### config.mk
export PLATFORM = ihp-sg13g2
export DESIGN_NAME = rca_seq_addsub
export DESIGN_NICKNAME = d
export VERILOG_FILES = /design/src/rtl/rca_seq_addsub.sv
export SDC_FILE = /design/constraint.sdc
export NUM_CORES = 1
export LEC_CHECK = 0
export BUFFER_PORTS_ARGS = -buffer_cell sg13g2_buf_2
export CAP_MARGIN = 20
export CORE_AREA = 25 25 151 154
export CTS_CLUSTER_SIZE = 6
export DETAILED_ROUTE_END_ITERATION = 10
export DIE_AREA = 0 0 176 179
export HOLD_SLACK_MARGIN = 0.06
export MAX_ROUTING_LAYER = Metal4
export SYNTH_ARGS = -nofsm -noshare
export SYNTH_HDL_FRONTEND = slang
export SYNTH_SLANG_ARGS = --single-unit
### constraint.sdc
create_clock -name clk -period 1.6 [get_ports clk]
set_input_delay 0.08 -clock clk [delete_from_list [all_inputs] [get_ports clk]]
set_output_delay 0.08 -clock clk [all_outputs]
set_load 0.05 [all_outputs]
### src/rtl/rca_seq_addsub.sv
// Chunk-serial ripple-carry adder/subtractor.
// A WIDTH-bit add or subtract is performed CHUNK bits per clock through a
// single CHUNK-bit ripple slice and one registered carry, so an operation
// occupies WIDTH/CHUNK RUN cycles followed by a one-cycle done pulse.
// Subtraction is a + ~b + 1: the inverted operand is stored at accept time
// and the carry register is preset to 1, so the RUN datapath is identical
// for both modes.
module rca_seq_addsub #(
  parameter int WIDTH = 16,
  parameter int CHUNK = 4
) (
  input  logic             clk,
  input  logic             rst,
  input  logic             start,
  input  logic             sub,
  input  logic [WIDTH-1:0] a,
  input  logic [WIDTH-1:0] b,
  input  logic             c_in,
  output logic             busy,
  output logic             done,
  output logic [WIDTH-1:0] sum,
  output logic             c_out,
  output logic             ovf
);

  // Number of slices per operation and the width of the slice counter
  // (at least one bit, even when a single slice covers the whole word).
  localparam int N  = WIDTH / CHUNK;
  localparam int CW = (N > 1) ? $clog2(N) : 1;
  localparam logic [CW-1:0] LAST_CHUNK = CW'(N - 1);

  typedef enum logic [1:0] {
    IDLE = 2'd0,
    RUN  = 2'd1,
    DONE = 2'd2
  } state_t;

  state_t           r_state;
  logic [WIDTH-1:0] r_a;
  logic [WIDTH-1:0] r_b;
  logic [WIDTH-1:0] r_sum;
  logic             r_carry;
  logic [CW-1:0]    r_cnt;
  logic             r_busy;
  logic             r_done;
  logic             r_cOut;
  logic             r_ovf;

  int               w_base;
  logic [CHUNK-1:0] w_aChunk;
  logic [CHUNK-1:0] w_bChunk;
  logic [CHUNK:0]   w_chunkResult;
  logic             w_carryIntoMsb;

  // Select the current slice of both operands and ripple it with the stored carry.
  always_comb begin
    w_base         = int'(r_cnt) * CHUNK;
    w_aChunk       = CHUNK'(r_a >> w_base);
    w_bChunk       = CHUNK'(r_b >> w_base);
    w_chunkResult  = {1'b0, w_aChunk} + {1'b0, w_bChunk} + {{CHUNK{1'b0}}, r_carry};
    w_carryIntoMsb = w_aChunk[CHUNK-1] ^ w_bChunk[CHUNK-1] ^ w_chunkResult[CHUNK-1];
  end

  // Control FSM and datapath registers; results hold until the next accepted start.
  always_ff @(posedge clk) begin
    if (rst) begin
      r_state <= IDLE;
      r_a     <= '0;
      r_b     <= '0;
      r_sum   <= '0;
      r_carry <= 1'b0;
      r_cnt   <= '0;
      r_busy  <= 1'b0;
      r_done  <= 1'b0;
      r_cOut  <= 1'b0;
      r_ovf   <= 1'b0;
    end else begin
      r_done <= 1'b0;
      case (r_state)
        IDLE, DONE: begin
          if (start) begin
            r_a     <= a;
            r_b     <= sub ? ~b : b;
            r_carry <= sub ? 1'b1 : c_in;
            r_cnt   <= '0;
            r_busy  <= 1'b1;
            r_state <= RUN;
          end else begin
            r_busy  <= 1'b0;
            r_state <= IDLE;
          end
        end
        RUN: begin
          r_sum[w_base +: CHUNK] <= w_chunkResult[CHUNK-1:0];
          r_carry                <= w_chunkResult[CHUNK];
          if (r_cnt == LAST_CHUNK) begin
            r_cOut  <= w_chunkResult[CHUNK];
            r_ovf   <= w_carryIntoMsb ^ w_chunkResult[CHUNK];
            r_busy  <= 1'b0;
            r_done  <= 1'b1;
            r_state <= DONE;
          end else begin
            r_cnt <= r_cnt + CW'(1);
          end
        end
        default: begin
          r_busy  <= 1'b0;
          r_state <= IDLE;
        end
      endcase
    end
  end

  assign busy  = r_busy;
  assign done  = r_done;
  assign sum   = r_sum;
  assign c_out = r_cOut;
  assign ovf   = r_ovf;

endmodule

# ---- Word-level counts from Yosys, hierarchy flattened
# Cells that the tools add are included.
dict set report word_totals {
  register_bits 57
  input_bits 37
  out_inout_bits 20
  wordCells 52
}
dict set report classes {
  add_sub_neg 4
  n_eq_ne 6
  n_shift 4
  n_mux 15
  bitwise_logic 5
  reduce_logical 8
}
# op n
set ops {}
lappend ops {{4-bit negator with 33-bit output} 1}
lappend ops {{4-bit by 33-bit variable shift with 16-bit output (first input constant)} 1}
lappend ops {{4-bit by 33-bit indexed part select with 16-bit output} 1}
lappend ops {{16-bit by 4-bit right shift with 4-bit output} 2}
lappend ops {{16-bit bitwise mux} 1}
lappend ops {{16-bit two-way mux} 1}
lappend ops {{16-bit inverter} 1}
lappend ops {{2-bit case mux with 2 select lines} 2}
lappend ops {{1-bit two-way mux} 6}
lappend ops {{2-bit two-way mux} 3}
lappend ops {{2-bit inequality test (second input constant)} 3}
lappend ops {{2-bit AND reduction} 3}
lappend ops {{4-bit by 4-bit adder with 5-bit output} 1}
lappend ops {{5-bit by 1-bit adder with 5-bit output} 1}
lappend ops {{2-bit == test (second input constant)} 2}
lappend ops {{1-bit case mux with 2 select lines} 2}
lappend ops {{2-bit OR reduction} 2}
lappend ops {{3-bit AND reduction} 1}
lappend ops {{1-bit XOR} 3}
lappend ops {{2-bit by 1-bit adder with 2-bit output (second input constant)} 1}
lappend ops {{2-bit by 1-bit == test with 1-bit output (second input constant)} 1}
lappend ops {{2-bit logical NOT} 1}
lappend ops {{2-bit nonzero test} 1}
lappend ops {{1-bit inverter} 1}

# ---- Logic depth before layout (Yosys ltp)
# Gate-level depths: netlist (run 1).
dict set report depth {
  word_depth 5
  depth_mapped 8
  ltp_nobuf 6
}

# ---- Worst setup path before layout (run 1)
# Ideal clock, no wire load.
dict set report synth_timing {
  path_type {register to register}
  from {register r_cnt[0]}
  to {register r_sum[11], in the netlist sum[11]}
  setup_ns 0.118
  arrival_ns 1.161
  required_time_ns 1.482
  slack_ns 0.321
  stages_incl_launch_ff 8
  path_buffers 1
  synth_period_minus_slack_ns 1.279
  path_cell_list {dfrbpq_1 buf_16 mux4_1 a21oi_2 nor3_2 o21ai_1 mux2_1 nand2_2}
}
dict set report synth_via {
  elab_chain_cells 5
  elab_cells_between_ends 8
  cone_classes {add/sub (3); shift (4); mux (1)}
}
# element line
set synth_rtl {}
lappend synth_rtl {{start: declaration} 43} ;# logic [CW-1:0] r_cnt;
lappend synth_rtl {{start signal: assignment} 103} ;# r_cnt <= r_cnt + CW'(1);
lappend synth_rtl {{16-bit by 4-bit right shift with 4-bit output (on tied branches)} {58, 59}}
lappend synth_rtl {{4-bit by 4-bit adder with 5-bit output} 60} ;# w_chunkResult = {1'b0, w_aChunk} + {1'b0, w_bChunk} + {{CHUNK{1'b0}}, r_carry};
lappend synth_rtl {{5-bit by 1-bit adder with 5-bit output} 60}
lappend synth_rtl {{4-bit by 33-bit indexed part select with 16-bit output} 94} ;# r_sum[w_base +: CHUNK] <= w_chunkResult[CHUNK-1:0];
lappend synth_rtl {{16-bit bitwise mux (*)} 94}
lappend synth_rtl {{end signal: indexed assignment} 94}
lappend synth_rtl {{end: declaration} 41} ;# logic [WIDTH-1:0] r_sum;
# Every way passes the cells marked *; elsewhere a longest branch is shown, timed or not.
# A chain may end at the register's enable or synchronous reset.

# ---- Worst setup path in the final report (run 1)
dict set report layout_timing {
  from {register r_cnt[0]}
  to {register r_sum[3], in the netlist sum[3]}
}
# The elaborated chain is that of the path after synthesis.

==> results_dict.tcl, run 1 <==
set metrics [dict create \
    multi_input_area_um2 2480 \
    grt_pass1_vias 2666 \
    arrival_ns 1.59 \
    cts_tree "done" \
    final_hold_viol_count 0 \
    synth_cell_type_count 31 \
    routedWlPerCell_um 22.7 \
    rows 33 \
    final-seq-area_um2 2740 \
    final_cell_area_um2 6790 \
    synth_compound_area_frac 0.0882 \
    tightest_slew_ns 0.384 \
    core_area_um2 15600 \
    num_tap_cells 0 \
    syn_to_final_growth_pct 24.6 \
    placed_cells 443 \
    rsz0062_at_grt "no" \
    crit_path_top_delay_cell "mux4_1" \
    cts-root-buf "buf_4" \
    grt.busiest_layer "Metal2" \
    ys_seq_area_frac 0.504 \
    use_metal2 0.116 \
    critPathKind "reg -> reg" \
    insertion_delay_ns 0.23 \
    htreeDepth 3 \
    final_cell_mix "buf_2, dfrbpq_1, tiehi, nand2_1, nor2_1" \
    cts_resized 0 \
    ir_drop_v 0.00486 \
    drtPass1Iterations 6 \
    syn_area_per_cell_um2 16.9 \
    gp_congestion 0.627 \
    crit_required_ns 1.72 \
    drive_gt1_frac 0.168 \
    cts_buffers 9 \
    synth_comb_area_leader "simple AND/OR/NAND/NOR gates" \
    nets 508 \
    antenna_found_initial 0 \
    grt.overflow.total 0 \
    power.density_nw_per_um2 425 \
    period_minus_slack_ns 1.47 \
    grt_max_degree 9 \
    synth_cells 322 \
    p_leak_nw 577 \
    final.setup.worst_slack_ns 0.128 \
    grt_pass1_wl_mm 17.0 \
    critPathLaunchType "flip-flop" \
    synthXorXnorAreaFrac 0.0613 \
    period_share 0.920 \
    grtUsagemetal3 0.0768 \
    fill_cells 982 \
    clk_path_buf_depth 2 \
    endpoint_kind "flip-flop" \
    rr_worst_depth 7 \
    drv_fanout 0 \
    wl_mm 10.7 \
    fmax_mhz 680 \
    dieWidth_um 176 \
    die-area_um2 31500 \
    synth_simple_gate_area_share 0.232 \
    place_area_um2 6380 \
    max_stage_delay_ns 0.31 \
    die_h_um 179 \
    hp-class "in -> reg" \
    n_antenna_cell 0 \
    drt_iter0_drc 122 \
    layout_commonest_cell "buf_2" \
    finalNonFillerCells 469 \
    ant_nets 0 \
    hpwl_mm 8.82 \
    io_pins 57 \
    setup_violations 0 \
    slew_headroom 0.847 \
    ys_warn_count 1 \
    port_buffers 56 \
    use_metal4 0 \
    initial_core_util 0.349 \
    grt_usage 0.0653 \
    clock-sinks 56 \
    outcome "finished clean" \
    cp_cell_sequence "buf_2 -> mux4_1 -> a21oi_2 -> nor3_2 -> o21ai_1 -> mux2_1 -> nand2_2" \
    viasPerCell 5.17 \
    ys_ff_latch 56 \
    skew_ns 0.00630 \
    path_max_fanout 8 \
    yosys_most_used_dff "dfrbpq_1" \
    synth_area_um2 5450 \
    maxCapViolations 0 \
    drv_slew 0 \
    pre_cts_slack_ns 0.131 \
    hold_depth 4 \
    drc 0 \
    muxShareOfSynthArea 0.0726 \
    final.setup.tns_ns 0 \
    num_vias 2425 \
    clk_pin_slew_worst_paths_ns 0.05 \
]
critical path, delay by kind of cell, from the launching register on:
family,cells,cell delay (ns)
flops,1,0.19
buf+inv,1,0.16
mux,2,0.54
simple gates,2,0.09
compound gates,2,0.38
sequential cells by signal, indices dropped and copies added (netlist names):
signal and count:
r_a 16, ovf 1, r_carry 1, r_state 2
c_out 1, r_cnt 2, r_b 16, sum 16
done 1
worst paths after layout:
kind / from / endpoint / slack, ns
worst max-delay path: r_cnt[0]$_SDFFE_PP0P_ / sum[3]$_SDFFE_PP0P_ / 0.13
worst min-delay path: b[7] / r_b[7]$_SDFFE_PP0P_ / 0.08
worst max register to register: r_cnt[0]$_SDFFE_PP0P_ / sum[3]$_SDFFE_PP0P_ / 0.13
worst min register to register: r_a[14]$_SDFFE_PP0P_ / r_a[14]$_SDFFE_PP0P_ / 0.31
power breakdown:
part	switching (W)	total (W)	internal, W
Sequential	0.0000290	0.00201	0.00198
Clock	0.000281	0.000489	0.000208
Combinational	0.000212	0.000389	0.000177
area by class of cell:
type                            instances  area share
Sequential cell                        56       0.404
Multi-Input combinational cell        241       0.365
Timing Repair Buffer                  103       0.149
Tie cell                               56      0.0599
Clock buffer                            9      0.0192
Inverter                                4     0.00321
through the flow:
stage / utilization / power [W] / hold slack [ns]
floorplan: - / 0.00229 / 0.153
global placement: 0.408 / 0.00239 / 0.253
detailed placement: 0.408 / 0.00240 / 0.252
CTS: 0.434 / 0.00292 / 0.0663
global route: 0.434 / 0.00301 / 0.0623
finish: 0.434 / 0.00289 / 0.0785
what timing repair did:
action,4_1_cts,5_1_grt
hold buffers,17,0
setup buffers,0,0
hold endpoints to repair,17,0
synthesized netlist by cell type (2+ instances only):
cell type / count / share of area
nand2_2: 5 / 0.010
mux2_1: 5 / 0.017
or2_1: 3 / 0.0050
xor2_1: 16 / 0.043
nor2_2: 2 / 0.0040
nor3_1: 22 / 0.037
o21ai_1: 8 / 0.013
nor2b_1: 6 / 0.010
nand2b_1: 2 / 0.0033
or3_1: 2 / 0.0047
buf_4: 2 / 0.0053
nand3b_1: 5 / 0.012
buf_1: 16 / 0.021
dfrbpq_1: 56 / 0.50
and2_1: 2 / 0.0033
a22oi_1: 5 / 0.010
a21oi_1: 36 / 0.060
nor2_1: 46 / 0.061
xnor2_1: 7 / 0.019
mux4_1: 8 / 0.056
nand2_1: 54 / 0.072
nand3_1: 2 / 0.0033
inv_1: 4 / 0.0040
per-layer routing:
metal	routed length (um)	vias to the layer above
Metal5	0	-
Metal4	79	0
Metal3	4950	25
Metal1	-	1369
Metal2	5630	1031
logic make-up (layout without fill, tap and decap cells):
kind of cell    count (synthesis)  in the layout
buf+inv                        24            116
mux                            13             13
xor+xnor                       23             23
compound gates                 51             51
flops                          56             56
other cells                     1             56
simple gates                  154            154
No activity file was read; power rests on OpenSTA's default activity.
==> run 2: changes to the inputs <==
--- a/config.mk
+++ b/config.mk
@@ -8,11 +8,13 @@
 export BUFFER_PORTS_ARGS = -buffer_cell sg13g2_buf_2
 export CAP_MARGIN = 20
 export CORE_AREA = 25 25 151 154
+export CTS_BUF_LIST = sg13g2_buf_4 sg13g2_buf_8 sg13g2_buf_16
 export CTS_CLUSTER_SIZE = 6
 export DETAILED_ROUTE_END_ITERATION = 10
 export DIE_AREA = 0 0 176 179
 export HOLD_SLACK_MARGIN = 0.06
 export MAX_ROUTING_LAYER = Metal4
+export PLACE_DENSITY = 0.55
 export SYNTH_ARGS = -nofsm -noshare
 export SYNTH_HDL_FRONTEND = slang
 export SYNTH_SLANG_ARGS = --single-unit
==> run 2 against run 1 <==
Net effect:
- via count grew 0.29%
- clock skew about the same
- global-route usage shrank 0.057 points
- largest cell class unchanged
- critical endpoint is now sum[7]$_SDFFE_PP0P_
- power grew 0.41%
- combinational power about the same
- clock-buffer cell count unchanged
- critical path depth stayed put
- largest power group unchanged
- sequential power hardly changed
- fmax shrank 2.5%
- register-to-register slack worse by 0.04 ns
==> results_dict.tcl, run 2 (synthesis results as in run 1) <==
set metrics [dict create \
    outcome "finished clean" \
    tightest_slew_ns 0.409 \
    grt.overflow.total 0 \
    skew_ns 0.00667 \
    cts_tree "done" \
    final_hold_viol_count 0 \
    critPathKind "reg -> reg" \
    drtPass1Iterations 4 \
    grt_max_degree 9 \
    drc 0 \
    fill_cells 983 \
    final_cell_mix "buf_2, dfrbpq_1, tiehi, nand2_1, nor2_1" \
    drt_iter0_drc 64 \
    rr_worst_depth 7 \
    worstHoldEndpoint "r_b[6]$_SDFFE_PP0P_" \
    dr_wl_metal4_um 78 \
    die-area_um2 31500 \
    port_buffers 56 \
    place_area_um2 6390 \
    io_pins 57 \
    die_h_um 179 \
    worstReg2RegEnd "sum[7]$_SDFFE_PP0P_" \
    power_w 0.00290 \
    dieWidth_um 176 \
    arrival_ns 1.63 \
    insertion_delay_ns 0.24 \
    power.density_nw_per_um2 426 \
    ant_nets 0 \
    htreeDepth 3 \
    maxCapViolations 0 \
    post-route-util 0.435 \
    num_vias 2432 \
    gp_congestion 0.621 \
    cts_resized 0 \
    routedWlPerCell_um 22.5 \
    cts_buffers 9 \
    drv_slew 0 \
    grt_pass1_wl_mm 16.6 \
    final-seq-area_um2 2740 \
    viasPerCell 5.20 \
    layout_commonest_cell "buf_2" \
    wl_mm 10.6 \
    fmax_mhz 662 \
    cts-root-buf "buf_4" \
    antenna_found_initial 0 \
    endpoint_kind "flip-flop" \
    clk_path_buf_depth 2 \
    path_max_fanout 6 \
    critPathLaunchType "flip-flop" \
    hpwl_mm 8.44 \
    grt_pass1_vias 2623 \
    final_cell_area_um2 6800 \
    rows 33 \
    period_minus_slack_ns 1.51 \
    setup_violations 0 \
    num_tap_cells 0 \
    route.metal3.wl_mm 4.86 \
    reg2reg_from "r_cnt[0]$_SDFFE_PP0P_" \
    slew_headroom 0.837 \
    multi_input_area_um2 2480 \
    hp-class "in -> reg" \
    metal2_length_mm 5.62 \
    period_share 0.944 \
    nets 507 \
    finalNonFillerCells 468 \
    ir_drop_v 0.00790 \
    grt_usage 0.0648 \
    drive_gt1_frac 0.171 \
    rsz0062_at_grt "no" \
    final.setup.tns_ns 0 \
    drv_fanout 0 \
    p_leak_nw 577 \
    n_antenna_cell 0 \
    clk_pin_slew_worst_paths_ns 0.05 \
    hold_depth 4 \
    syn_to_final_growth_pct 24.8 \
    ff2ff_setup_slack_ns 0.09 \
    initial_core_util 0.349 \
    hold_start "b[6]" \
    clock-sinks 56 \
    placed_cells 442 \
    core_area_um2 15600 \
    crit_required_ns 1.72 \
]
[run 2: cell types whose count changed in the layout (fill, tap and decap cells not counted)]
cell	change
buf_1	-2
buf_8	+1
[run 2: what timing repair did]
item | 4_1_cts | 5_1_grt
setup buffers | 0 | 0
hold buffers | 17 | 0
hold endpoints to repair | 17 | 0
[run 2: critical path, cell delays in order, from the launching register on]
cell and delay (ns):
dfrbpq_1 0.26, buf_8 0.14, mux4_1 0.28, a21oi_2 0.12
nor3_2 0.06, o21ai_1 0.27, mux2_1 0.24, nand2_2 0.03
[run 2: cell type report]
cell class                 count  share of cell area
clock buffer                   9              0.0192
inverter                       4             0.00320
multi-input combinational    241               0.364
sequential                    56               0.404
tie                           56              0.0598
timing repair buffer         102               0.150
[run 2: routing by layer]
metal / part of all wire / vias to the layer above / GRT usage
Metal5: 0 / - / -
Metal2: 0.53 / 1048 / 0.115
Metal3: 0.46 / 14 / 0.0758
Metal4: 0.0074 / 0 / 0
Metal1: - / 1370 / -
[run 2: report_power, final]
group	total, W	switching [W]	internal (W)
combinational	0.000387	0.000208	0.000179
clock	0.000503	0.000295	0.000208
sequential	0.00201	0.0000295	0.00198
total	0.00290	0.000532	0.00236
[run 2: worst max path at each step]
stage | from | to
finish | r_cnt[0]$_SDFFE_PP0P_ | sum[7]$_SDFFE_PP0P_
global route | r_cnt[0]$_SDFFE_PP0P_ | sum[7]$_SDFFE_PP0P_
CTS | r_cnt[0]$_SDFFE_PP0P_ | sum[15]$_SDFFE_PP0P_
detailed placement | r_cnt[0]$_SDFFE_PP0P_ | sum[15]$_SDFFE_PP0P_
global placement | r_cnt[0]$_SDFFE_PP0P_ | sum[7]$_SDFFE_PP0P_
floorplan | r_cnt[0]$_SDFFE_PP0P_ | sum[11]$_SDFFE_PP0P_
[run 2: stage by stage]
stage          hold WS [ns]  setup WS [ns]
3_5_place_dp          0.255         0.0901
2_1_floorplan         0.153          0.321
3_3_place_gp          0.254          0.133
6_report             0.0742         0.0901
4_1_cts              0.0614         0.0691
5_1_grt              0.0631        0.00765
